`src/rtl/hdlc_tx_sequencer.sv`:
```
// hdlc_tx_sequencer: bit-serial HDLC transmit sequencer. Emits an opening
// flag, the buffered payload LSB-first with zero insertion, an optional FCS
// and a closing flag; produces the abort pattern on request and idle ones
// otherwise.
// Optional feature macro: HDLC_TX_FCS_EN (CRC-16/X.25 FCS field).
module hdlc_tx_sequencer #(
    parameter int FRAME_MAX = 126
) (
    input  logic       Clk,
    input  logic       Rst,
    input  logic       Tx_Enable,
    input  logic       Tx_AbortFrame,
    input  logic [7:0] Tx_FrameSize,
    input  logic [7:0] Tx_DataOutBuff,
    output logic       Tx_RdBuff,
    output logic       Tx,
    output logic       Tx_ValidFrame,
    output logic       Tx_Done,
    output logic       Tx_AbortedTrans
);

    localparam logic [7:0] FrameMax = 8'(FRAME_MAX);
    localparam logic [7:0] FlagByte = 8'h7E;

`ifdef HDLC_TX_FCS_EN
    typedef enum logic [2:0] {IDLE, FLAG_START, DATA, FCS, FLAG_END, ABORT} seqState_t;
`else
    typedef enum logic [2:0] {IDLE, FLAG_START, DATA, FLAG_END, ABORT} seqState_t;
`endif

    seqState_t  state, stateNext;
    logic [3:0] bitCnt, bitCntNext;
    logic [7:0] shiftReg, shiftNext;
    logic [7:0] prefetch, prefetchNext;
    logic       fetchPending;
    logic [7:0] bytesLeft, bytesLeftNext;
    logic [2:0] onesCnt, onesNext;
    logic       donePend, donePendNext;
    logic       txNext, validNext, doneNext, abortedNext;
    logic       rdBuff;
    logic       stuffNow;
    logic       dataBit;

`ifdef HDLC_TX_FCS_EN
    logic [15:0] crc, crcNext;

    // One step of the reflected CRC-16/X.25 (polynomial 0x8408).
    function automatic logic [15:0] crcStep(input logic [15:0] c, input logic b);
        logic fb;
        fb = c[0] ^ b;
        return {1'b0, c[15:1]} ^ (fb ? 16'h8408 : 16'h0000);
    endfunction
`endif

    assign Tx_RdBuff = rdBuff;
    assign stuffNow  = (onesCnt == 3'd5);

    // Next-state, next-bit and buffer-strobe logic; the serial outputs are
    // registered one cycle later so Tx never glitches.
    always_comb begin
        stateNext     = state;
        bitCntNext    = bitCnt;
        shiftNext     = shiftReg;
        prefetchNext  = fetchPending ? Tx_DataOutBuff : prefetch;
        bytesLeftNext = bytesLeft;
        onesNext      = onesCnt;
        donePendNext  = 1'b0;
        txNext        = 1'b1;
        validNext     = 1'b0;
        doneNext      = 1'b0;
        abortedNext   = Tx_AbortedTrans;
        rdBuff        = 1'b0;
        dataBit       = 1'b0;
`ifdef HDLC_TX_FCS_EN
        crcNext       = crc;
`endif

        if (state == IDLE) begin
            doneNext = donePend;
            if (Tx_Enable && (Tx_FrameSize != 8'd0) && (Tx_FrameSize <= FrameMax)) begin
                stateNext     = FLAG_START;
                bitCntNext    = 4'd0;
                bytesLeftNext = Tx_FrameSize;
                onesNext      = 3'd0;
                abortedNext   = 1'b0;
`ifdef HDLC_TX_FCS_EN
                crcNext       = 16'hFFFF;
`endif
            end
        end else if ((state != ABORT) && Tx_AbortFrame) begin
            stateNext   = ABORT;
            bitCntNext  = 4'd1;
            txNext      = 1'b0;
            validNext   = 1'b1;
            abortedNext = 1'b1;
        end else begin
            validNext = 1'b1;
            case (state)
                FLAG_START: begin
                    txNext = FlagByte[bitCnt[2:0]];
                    if (bitCnt == 4'd0) begin
                        rdBuff = 1'b1;
                    end
                    if (bitCnt == 4'd7) begin
                        shiftNext     = prefetch;
                        bytesLeftNext = bytesLeft - 8'd1;
                        rdBuff        = (bytesLeft > 8'd1);
                        stateNext     = DATA;
                        bitCntNext    = 4'd0;
                    end else begin
                        bitCntNext = bitCnt + 4'd1;
                    end
                end
                DATA: begin
                    if (stuffNow) begin
                        txNext   = 1'b0;
                        onesNext = 3'd0;
                    end else begin
                        dataBit   = shiftReg[0];
                        txNext    = dataBit;
                        onesNext  = dataBit ? onesCnt + 3'd1 : 3'd0;
                        shiftNext = {1'b0, shiftReg[7:1]};
`ifdef HDLC_TX_FCS_EN
                        crcNext   = crcStep(crc, dataBit);
`endif
                        if (bitCnt == 4'd7) begin
                            bitCntNext = 4'd0;
                            if (bytesLeft != 8'd0) begin
                                shiftNext     = prefetch;
                                bytesLeftNext = bytesLeft - 8'd1;
                                rdBuff        = (bytesLeft > 8'd1);
                            end else begin
`ifdef HDLC_TX_FCS_EN
                                stateNext = FCS;
`else
                                stateNext = FLAG_END;
`endif
                            end
                        end else begin
                            bitCntNext = bitCnt + 4'd1;
                        end
                    end
                end
`ifdef HDLC_TX_FCS_EN
                FCS: begin
                    if (stuffNow) begin
                        txNext   = 1'b0;
                        onesNext = 3'd0;
                    end else begin
                        dataBit  = ~crc[0];
                        txNext   = dataBit;
                        onesNext = dataBit ? onesCnt + 3'd1 : 3'd0;
                        crcNext  = {1'b0, crc[15:1]};
                        if (bitCnt == 4'd15) begin
                            stateNext  = FLAG_END;
                            bitCntNext = 4'd0;
                        end else begin
                            bitCntNext = bitCnt + 4'd1;
                        end
                    end
                end
`endif
                FLAG_END: begin
                    onesNext = 3'd0;
                    if (stuffNow) begin
                        txNext = 1'b0;
                    end else begin
                        txNext = FlagByte[bitCnt[2:0]];
                        if (bitCnt == 4'd7) begin
                            stateNext    = IDLE;
                            bitCntNext   = 4'd0;
                            donePendNext = 1'b1;
                        end else begin
                            bitCntNext = bitCnt + 4'd1;
                        end
                    end
                end
                ABORT: begin
                    txNext = 1'b1;
                    if (bitCnt == 4'd7) begin
                        stateNext  = IDLE;
                        bitCntNext = 4'd0;
                    end else begin
                        bitCntNext = bitCnt + 4'd1;
                    end
                end
                default: begin
                    stateNext = IDLE;
                    validNext = 1'b0;
                end
            endcase
        end
    end

    // State, datapath and registered serial outputs.
    always_ff @(posedge Clk or negedge Rst) begin
        if (!Rst) begin
            state           <= IDLE;
            bitCnt          <= 4'd0;
            shiftReg        <= 8'd0;
            prefetch        <= 8'd0;
            fetchPending    <= 1'b0;
            bytesLeft       <= 8'd0;
            onesCnt         <= 3'd0;
            donePend        <= 1'b0;
            Tx              <= 1'b1;
            Tx_ValidFrame   <= 1'b0;
            Tx_Done         <= 1'b0;
            Tx_AbortedTrans <= 1'b0;
        end else begin
            state           <= stateNext;
            bitCnt          <= bitCntNext;
            shiftReg        <= shiftNext;
            prefetch        <= prefetchNext;
            fetchPending    <= rdBuff;
            bytesLeft       <= bytesLeftNext;
            onesCnt         <= onesNext;
            donePend        <= donePendNext;
            Tx              <= txNext;
            Tx_ValidFrame   <= validNext;
            Tx_Done         <= doneNext;
            Tx_AbortedTrans <= abortedNext;
        end
    end

`ifdef HDLC_TX_FCS_EN
    // Running CRC over unstuffed payload bits, then shifted out as the FCS.
    always_ff @(posedge Clk or negedge Rst) begin
        if (!Rst) begin
            crc <= 16'hFFFF;
        end else begin
            crc <= crcNext;
        end
    end
`endif

endmodule
```
`config.mk`:
```
export PLATFORM = asap7
export DESIGN_NAME = hdlc_tx_sequencer
export DESIGN_NICKNAME = d
export VERILOG_FILES = /design/src/rtl/hdlc_tx_sequencer.sv
export SDC_FILE = /design/constraint.sdc
export NUM_CORES = 1
export LEC_CHECK = 0
export BUFFER_PORTS_ARGS = -buffer_cell BUFx2_ASAP7_75t_R
export CAP_MARGIN = 20
export CORE_UTILIZATION = 54
export CORNER = WC
export DETAILED_ROUTE_END_ITERATION = 7
export PLACE_DENSITY = 0.87
export SYNTH_ARGS = -nofsm -noshare
export SYNTH_HDL_FRONTEND = slang
export SYNTH_SLANG_ARGS = --single-unit
```
`constraint.sdc`:
```
# times in ps, capacitances in fF
create_clock -name Clk -period 430 [get_ports Clk]
set_clock_uncertainty 20 [all_clocks]
set_input_delay 86 -clock Clk [delete_from_list [all_inputs] [get_ports Clk]]
set_output_delay 86 -clock Clk [all_outputs]
set_load 0.5 [all_outputs]
```
==> metrics.md, run 1 <==
| Metric | Value |
|---|---|
| Worst-Skew Late Latency | `roughly 83 ps` |
| Port Buffer Count | `24` |
| Setup Viol. Count Final | `27` |
| Cell chain of the critical path | `AND3x1 -> AND5x1 -> NOR2x1 -> OA211x2 -> BUFx3` |
| CP max stage cell | `DFFASRHQNx1` |
| Routed Antenna Nets | `0` |
| R2R cell count | `11` |
| Syn_area_per_cell | `~0.14 sq um` |
| CTS HTree Levels | `2` |
| PwrDens | `about 12000 mW/mm^2` |
| Int Pwr | `348 uW` |
| Failing checks | `negative setup slack` |
| Largest net degree at the start of global routing | `27` |
| TritonCTS Buffers | `5` |
| Drt first pass iters | `4` |
| Die footprint | `104 sq um` |
| I/O pin cnt | `25` |
| Critical Path RT | `approximately 320 ps` |
| Final period utilization | `119%` |
| Min-delay worst type | `input pin to async pin` |
| RSZ-0062 raised after global routing | `true` |
| Initial Util | `between 50% and 60%` |
| CP startpoint kind | `register` |
| Crit Path Class | `register to primary output` |
| Syn Inst Count | `250` |
| GPL Wtd Cong | `around 0.53` |
| Logic pwr share | `62.5%` |
| Nets | `398` |
| Number of diodes | `0` |
| VDD IR-drop max | `just over 3000 uV` |
| #FFs+latches synth | `40` |
| FF-to-FF Start | `state[0]` |
| Iteration-0 DRC Markers | `50` |
| Sw Pwr | `approximately 230 uW` |
| WL final | `766 um` |
| Post-Route Utilization | `a little under three quarters` |
| Core area | `~66 sq um` |
| Max Freq | `approximately 2 GHz` |
| GRT Total Usage | `under 10%` |
| Clock sinks | `40` |
| Synthesis Warnings | `1` |
| R2r endpoint | `bitCnt[1]` |
| Setup TNS Final | `-1194 ps` |
| Clock network fraction of design power | `8.3%` |
| Cell area after synthesis | `36.2 sq um` |
| Root Driver | `BUFx2` |
| Post-layout minimum cycle time | `around 510 ps` |
| Max incr delay on CP | `111 ps` |
| GRT overflow | `0` |
| Final Max Slew Viols | `0` |
| Vias | `2855` |
| Crit-path max FO | `3` |
| Area occupied by multi-input gates | `18.4 sq um` |
| CTS tree | `built` |
| Worst setup EP type | `primary output` |
| Area growth from synthesis to layout | `29.9%` |
| Fraction of layout cells with a size suffix above 1 | `a little over two fifths` |
| Post-DR vias/cell | `6.50` |
| Wire length per cell | `~1.7 um` |
| DRC violations left | `0` |
| Clk pin slew, worst setup/hold paths | `57 ps` |
| Max Root-Sink Buffers | `2` |
| Post-synth cell types | `37` |
| CP top delay family | `simple AND/OR/NAND/NOR gates` |
| Sequential-to-total area share from yosys stat | `roughly two fifths` |
| Setup slack, reg-to-reg | `-56 ps` |
| Register Area | `15.2 sq um` |
| Worst path buffer plus inverter count | `1` |
| Rows | `30` |
| Die Y | `10.2 um` |
| Actual slew at the worst max-slew pin | `209 ps` |
| Max_slew headroom | `roughly a third` |
| Sw Ratio | `between 40 and 50%` |
| Die W | `approximately 10 um` |
| Final hold violation count | `0` |
| Crit path arrival time | `between 400 and 500 ps` |
| Outcome | `finished, violations left` |
| Leak | `~470 nW` |
| Most used DFF post-synth | `DFFASRHQNx1` |
| DP HPWL | `~550 um` |
| Post-route setup slack | `-81.5 ps` |
| Post-synth ARST share | `100%` |
| # fillers | `between 300 and 400` |
| Sequential power share | `just under 30%` |
| First-pass GRT wire length | `approximately 1200 um` |
| Vias in the first global route | `roughly 2700` |
| Max_cap viols | `0` |
==> repair_timing <==
item                                    4_1_cts  5_1_grt
pin swaps                                    21       12
hold buffers                                  0        7
hold endpoints to repair                      0        7
setup buffers                                 7       10
endpoints found under the setup margin       17       26
gates cloned                                  2        0
resized for setup                            14        7
==> cell type report <==
class                           instances  share of cell area (%)
Clock buffer                            7                    1.37
Tie cell                               40                    3.72
Timing Repair Buffer                   96                    16.8
Tap cell                               60                    3.72
Clock inverter                          1                   0.155
Inverter                               29                    2.82
Multi-Input combinational cell        166                    39.1
Sequential cell                        40                    32.3
==> metrics by stage <==
step	setup slack [ps]	hold WS, ps	total power [mW]	std cells	area [sq um]
5_1_grt	-89.9	1.84	0.599	439	47.0
6_report	-81.5	3.75	0.581	439	47.0
2_1_floorplan	-40.2	23.2	0.435	289	38.3
4_1_cts	-79.1	0.226	0.559	422	45.5
3_3_place_gp	-36.0	58.6	0.487	405	43.9
3_5_place_dp	-45.8	60.5	0.495	405	43.9
==> synth_stat cells (5+ instances only) <==
cell type	count	area share (%)
DFFASRHQNx1	40	42
AO21x1	30	7.3
INVx1	29	3.5
AND2x2	18	4.4
OAI21x1	18	5.8
NAND2x1	12	2.9
AOI211x1	9	4.4
AOI21x1	9	2.9
AND3x1	8	1.9
OA21x2	7	2.0
NOR2x1	6	1.5
OR3x1	6	1.5
AO32x1	5	1.6
BUFx3	5	1.2
==> placed cells by master (no fill, tap or decap), types with 4 or more instances in the layout <==
cell type	Yosys	final
AND3x1	8	8
AOI211x1	9	9
BUFx3	5	11
INVx1	29	26
BUFx6f	2	10
BUFx2	4	81
OA21x2	7	7
OAI21x1	18	18
OA211x2	4	4
OR3x1	6	6
DFFASRHQNx1	40	40
AO21x1	30	30
AOI21x1	9	9
NAND2x2	3	4
NAND2x1	12	11
NOR2x1	6	6
AND2x2	18	17
OR5x1	4	4
AO32x1	5	5
TIEHIx1	1	40
==> logic make-up after synthesis <==
family / share of synthesized area, %
buffers and inverters: 8.10
AO/OA/AOI/OAI: 28.8
flip-flops: 41.9
other: 0.121
AND/OR/NAND/NOR: 20.6
XOR/XNOR: 0.443
==> state kept, by name, summed over array words and instances, names as in the netlist, 3 cells and up <==
| name | cells |
|---|---|
| prefetch | 8 |
| shiftReg | 8 |
| bitCnt | 4 |
| bytesLeft | 8 |
| onesCnt | 3 |
| state | 3 |
==> per-layer routing <==
| metal | routed length (um) | vias up | track usage [%] |
|---|---|---|---|
| M6 | 0 | 0 | 0 |
| M2 | 245 | 1575 | 18.6 |
| M4 | 69 | 23 | 2.86 |
| M5 | 18 | 0 | 2.31 |
| M3 | 432 | 161 | 21.4 |
| M1 | - | 1096 | - |
| M7 | 0 | - | 0 |
==> power groups by stage <==
stage	logic (mW)	registers [mW]	clock network, mW
2_1_floorplan	0.262	0.172	0
3_3_place_gp	0.315	0.172	0
3_5_place_dp	0.322	0.173	0
4_1_cts	0.341	0.170	0.0480
5_1_grt	0.376	0.172	0.0506
6_report	0.363	0.170	0.0482
==> worst max-delay path by stage <==
| stage | startpoint | cells after the start | to |
|---|---|---|---|
| final | bytesLeft[3] | 5 | Tx_RdBuff |
| after global routing | bytesLeft[3] | 5 | Tx_RdBuff |
| after CTS | bytesLeft[3] | 5 | Tx_RdBuff |
| after detailed placement | Tx_FrameSize[0] | 8 | bitCnt[1] |
| after global placement | Tx_FrameSize[0] | 8 | bitCnt[1] |
| after floorplan | bytesLeft[3] | 8 | bytesLeft[0] |
==> worst reg2reg max path, stage delays in order (launching register included) <==
cell and delay (ps):
DFFASRHQNx1 106, BUFx6f 36, BUFx3 26, BUFx6f 23, BUFx6f 24, NAND2x2 13, AND2x4 29, AO21x1 36
AOI211x1 54, BUFx3 52, AOI21x1 18, OAI21x1 22
Note: power is estimated with default switching activity, not from simulation.
==> inputs of run 2 (changes only) <==
SKIP_CTS_REPAIR_TIMING = 1   (was unset)
==> run 2 against run 1 <==
Against the previous run: the flow still finishes with violations (negative setup slack); core utilization is 0.11 points lower; die area stayed put; combinational power hardly changed; first-iteration DRC count is 24% higher; total power is 0.21% lower; global-route usage is 0.61 points lower; register-to-register slack worse by 2 ps; count of clock-buffer cells in the layout stayed put; non-clock buffer count stayed put; setup slack better by 1.4 ps; clock power hardly changed.
==> metrics.md, run 2 (synthesis results as in run 1) <==
| Metric | Value |
|---|---|
| Worst setup EP type | `primary output` |
| Crit-path max FO | `8` |
| Setup Viol. Count Final | `22` |
| Max_cap viols | `0` |
| Post-DR vias/cell | `about 6.5` |
| Iteration-0 DRC Markers | `62` |
| Rows | `30` |
| Max Root-Sink Buffers | `2` |
| CTS tree | `built` |
| M4 WL post-DR | `70 um` |
| Worst-Skew Late Latency | `83 ps` |
| GRT overflow | `0` |
| I/O pin cnt | `25` |
| Die footprint | `slightly above 100 sq um` |
| Number of diodes | `0` |
| # fillers | `between 300 and 400` |
| Largest net degree at the start of global routing | `27` |
| R2R cell count | `7` |
| Crit Path Class | `register to primary output` |
| Die Y | `slightly above 10 um` |
| RSZ-0062 raised after global routing | `true` |
| Pwr Total | `between 500 and 600 uW` |
| Critical Path RT | `324 ps` |
| Top Metal Used | `M5` |
| DP HPWL | `between 500 and 600 um` |
| Wire length on M2 | `between 200 and 250 um` |
| Cell chain of the critical path | `BUFx6f -> INVx3 -> AND2x2 -> AND4x1 -> OA211x2 -> BUFx3` |
| Leak | `approximately 460 nW` |
| Vias in the first global route | `approximately 2600` |
| Max incr delay on CP | `between 100 and 150 ps` |
| Post-layout minimum cycle time | `slightly above 500 ps` |
| Initial Util | `~55%` |
| VDD IR-drop max | `approximately 3200 uV` |
| Max Freq | `1.96 GHz` |
| Clock sinks | `40` |
| Crit path arrival time | `~400 ps` |
| Min-delay worst type | `input pin to async pin` |
| WL final | `756 um` |
| Max_slew headroom | `34.7%` |
| Nets | `a little under 400` |
| Failing checks | `negative setup slack` |
| Die W | `slightly above 10 um` |
| Root Driver | `BUFx2` |
| M3 wire length | `between 400 and 500 um` |
| Clk pin slew, worst setup/hold paths | `around 58 ps` |
| Area growth from synthesis to layout | `29.7%` |
| CP max stage cell | `DFFASRHQNx1` |
| GPL Wtd Cong | `~0.53` |
| First-pass GRT wire length | `1140 um` |
| CTS HTree Levels | `2` |
| Port Buffer Count | `24` |
| PwrDens | `~12000 mW/mm^2` |
| Final period utilization | `119%` |
| Core area | `around 66 sq um` |
| Most common cell after layout, fill and taps aside | `BUFx2` |
| DRC violations left | `0` |
| Largest registers | `bytesLeft: 8 flops, prefetch: 8 flops, shiftReg: 8 flops` |
| Critical path origin | `state[0]` |
| Most frequent cells in the layout | `BUFx2 (84), DFFASRHQNx1 (40), TIEHIx1 (40), AO21x1 (30), INVx1 (27)` |
| Wire length per cell | `about 1.7 um` |
| Final Max Slew Viols | `0` |
| Final hold violation count | `0` |
| Routed Antenna Nets | `0` |
| FF-to-FF Start | `bitCnt[0]` |
| Actual slew at the worst max-slew pin | `about 210 ps` |
| TritonCTS Buffers | `5` |
| Drt first pass iters | `3` |
| Vias | `roughly 2900` |
| Fraction of layout cells with a size suffix above 1 | `41.7%` |
| Outcome | `finished, violations left` |
| CP startpoint kind | `register` |
| Post-route setup slack | `-80.1 ps` |
| Post-Route Utilization | `~71%` |
| GRT Total Usage | `about 9%` |
## run 2: cell type report
type / instances / area, sq um / area share, %
multi-input combinational: 166 / 18.5 / 39.5
tie: 40 / 1.75 / 3.73
clock buffer: 7 / 0.642 / 1.37
inverter: 29 / 1.31 / 2.80
clock inverter: 1 / 0.0729 / 0.155
sequential: 40 / 15.2 / 32.3
timing repair buffer: 96 / 7.67 / 16.4
tap: 60 / 1.75 / 3.73
## run 2: per-stage QoR
step	cells	setup TNS [ps]	worst slack, ps	hold WS (ps)	area, sq um
floorplan	289	-264	-40.2	23.2	38.3
global placement	405	-196	-36.0	58.6	43.9
detailed placement	405	-269	-45.8	60.5	43.9
CTS	413	-197	-90.5	0.226	44.6
global route	439	-896	-90.2	3.71	46.9
finish	439	-698	-80.1	4.92	46.9
## run 2: layer usage
metal	vias to the layer above	GRT usage (%)
M2	1581	17.6
M3	171	20.1
M5	0	2.10
M6	0	0
M1	1096	-
M4	24	2.42
M7	-	0
## run 2: worst max-delay path: cells and delay by family, from the launching register on
family / cells / cell delay [ps]
buffers and inverters: 3 / 81
AOI/OAI and AO/OA: 1 / 44
and+or+nand+nor: 2 / 83
DFF: 1 / 112
## run 2: worst paths after layout
check / slack, ps / endpoint
worst max register to register: -58 / state[1]
worst min-delay path: 5 / prefetch[1]
max in group asynchronous: 267 / shiftReg[1]
worst max-delay path: -80 / Tx_RdBuff
min in group Clk: 10 / prefetch[7]
worst min register to register: 58 / Tx_Done
## run 2: power by group
group / internal [mW] / switching [mW]
Clock: 0.0195 / 0.0284
Sequential: 0.138 / 0.0313
Combinational: 0.190 / 0.171
==> inputs of run 3 (changes only) <==
CELL_PAD_IN_SITES_DETAIL_PLACEMENT = 0   (was unset)
CELL_PAD_IN_SITES_GLOBAL_PLACEMENT = 1   (was unset)
CORE_UTILIZATION = 44   (was 54)
SKIP_CTS_REPAIR_TIMING = unset   (was 1)
==> run 3 against run 2 <==
Against the previous run: the run still ends with negative setup slack unresolved; non-clock buffer count is 10 higher; core utilization is 11 points lower; worst hold slack better by 5.2 ps; combinational power is 1% higher; via count is 1.4% lower; setup slack better by 5.5 ps; global-route usage is 1.3 points lower.
==> metrics.md, run 3 (synthesis results as in run 1) <==
| Metric | Value |
|---|---|
| Outcome | `finished, violations left` |
| Failing checks | `negative setup slack` |
| First-pass GRT wire length | `between 1000 and 1500 um` |
| Sequential power share | `approximately 29%` |
| Setup Viol. Count Final | `23` |
| Crit-path max FO | `3` |
| Pwr Total | `between 500 and 600 uW` |
| Die Y | `11.1 um` |
| Post-layout minimum cycle time | `505 ps` |
| Min-delay worst type | `input pin to register` |
| WL final | `approximately 730 um` |
| Int Pwr | `roughly 350 uW` |
| Max Root-Sink Buffers | `2` |
| M3 wire length | `about 380 um` |
| Nets | `between 400 and 500` |
| Sw Ratio | `about two fifths` |
| Critical path origin | `bitCnt[2]` |
| Final period utilization | `117%` |
| Vias in the first global route | `2689` |
| Wire length on M2 | `between 200 and 300 um` |
| RSZ-0062 raised after global routing | `true` |
| Max_slew headroom | `35.2%` |
| Core area | `80.4 sq um` |
| GRT Total Usage | `7.46%` |
| Worst hold path depth | `2` |
| Largest net degree at the start of global routing | `17` |
| Rows | `33` |
| Hold_ws | `around 10 ps` |
| Final hold violation count | `0` |
| Worst-Skew Late Latency | `around 83 ps` |
| Fraction of layout cells with a size suffix above 1 | `roughly 44%` |
| DP HPWL | `~550 um` |
| Die W | `around 11 um` |
| Sw Pwr | `~230 uW` |
| Crit path arrival time | `about 400 ps` |
| Routed Antenna Nets | `0` |
| Die footprint | `between 100 and 150 sq um` |
| GPL Wtd Cong | `0.591` |
| Max Freq | `a little under 2 GHz` |
| Area growth from synthesis to layout | `33.2%` |
| Clk pin slew, worst setup/hold paths | `around 60 ps` |
| Final Max Slew Viols | `0` |
| Number of diodes | `0` |
| Actual slew at the worst max-slew pin | `a little over 200 ps` |
| R2R cell count | `7` |
| CP startpoint kind | `register` |
| Post-route setup slack | `-74.5 ps` |
| Crit Path Class | `register to primary output` |
| CTS HTree Levels | `2` |
| Worst setup EP type | `primary output` |
| FF-to-FF Start | `bitCnt[2]` |
| Drt first pass iters | `3` |
| Clock network fraction of design power | `8.4%` |
| M4 WL post-DR | `~54 um` |
| Post-DR vias/cell | `~6.2` |
| I/O pin cnt | `25` |
| DRC violations left | `0` |
| Setup slack, reg-to-reg | `-46 ps` |
| Logic pwr share | `62.9%` |
| Largest registers | `bytesLeft: 8 flops, prefetch: 8 flops, shiftReg: 8 flops` |
| Max_cap viols | `0` |
| Most frequent cells in the layout | `BUFx2 (81), DFFASRHQNx1 (40), TIEHIx1 (40), AO21x1 (29), INVx1 (26)` |
| Critical Path RT | `324 ps` |
| Most common cell after layout, fill and taps aside | `BUFx2` |
| Port Buffer Count | `24` |
| VDD IR-drop max | `3190 uV` |
| Wire length per cell | `1.60 um` |
| Clock sinks | `40` |
| Initial Util | `45.0%` |
| CTS tree | `built` |
| TritonCTS Buffers | `5` |
| Root Driver | `BUFx2` |
| Vias | `between 2000 and 3000` |
| PwrDens | `between 10000 and 15000 mW/mm^2` |
| Leak | `between 400 and 500 nW` |
| Iteration-0 DRC Markers | `60` |
| R2r endpoint | `state[1]` |
| GRT overflow | `0` |
| Worst Setup EP | `Tx_RdBuff` |
-- run 3: timing repair --
action,4_1_cts,5_1_grt
hold endpoints to repair,16,1
resized for setup,12,16
pin swaps,15,11
gates cloned,1,0
setup endpoints to repair,20,26
hold buffers,9,1
setup buffers,14,8
-- run 3: cell type report --
class                      count  area (sq um)
tap                           66          1.92
tie                           40          1.75
timing repair buffer         106          8.75
inverter                      29          1.33
sequential                    40          15.2
clock buffer                   6         0.569
multi-input combinational    166          18.5
clock inverter                 2         0.160
fill                         446          32.2
-- run 3: power by group through the flow --
stage	Clock [mW]	Combinational, mW	Sequential [mW]
after CTS	0.0493	0.353	0.168
after global routing	0.0525	0.384	0.170
after floorplan	0	0.262	0.172
after global placement	0	0.321	0.173
final	0.0489	0.367	0.168
after detailed placement	0	0.324	0.174
-- run 3: critical path, stage by stage, from the launching register on --
cell	delay (ps)
DFFASRHQNx1	122
BUFx3	42
AND3x1	36
AND4x1	47
OA211x2	43
BUFx3	26
-- run 3: routing by layer --
layer	global-route usage [%]	part of all wire (%)	vias to the layer above
M1	-	-	1116
M6	0	0	0
M7	0	0	-
M2	16.8	37	1551
M5	1.57	2.3	0
M4	2.04	7.4	23
M3	15.8	53	141
-- run 3: worst min path at each step --
stage | startpoint | endpoint | slack, ps
detailed placement | donePend | Tx_Done | 59
floorplan | Rst | Tx | 23
CTS | Tx_DataOutBuff[5] | prefetch[5] | 0.3
finish | Tx_DataOutBuff[7] | prefetch[7] | 10
global placement | donePend | Tx_Done | 58
global route | Tx_DataOutBuff[7] | prefetch[7] | 2
-- run 3: stage by stage --
stage / util, % / setup TNS, ps / cell area, sq um / std cells / setup slack, ps
after global placement: 55.3 / -164 / 44.4 / 416 / -21.5
after global routing: 60.0 / -837 / 48.2 / 455 / -89.5
after floorplan: - / -264 / 38.3 / 289 / -40.2
final: 60.0 / -578 / 48.2 / 455 / -74.5
after CTS: 58.9 / -555 / 47.3 / 448 / -76.1
after detailed placement: 55.3 / -195 / 44.4 / 416 / -23.8
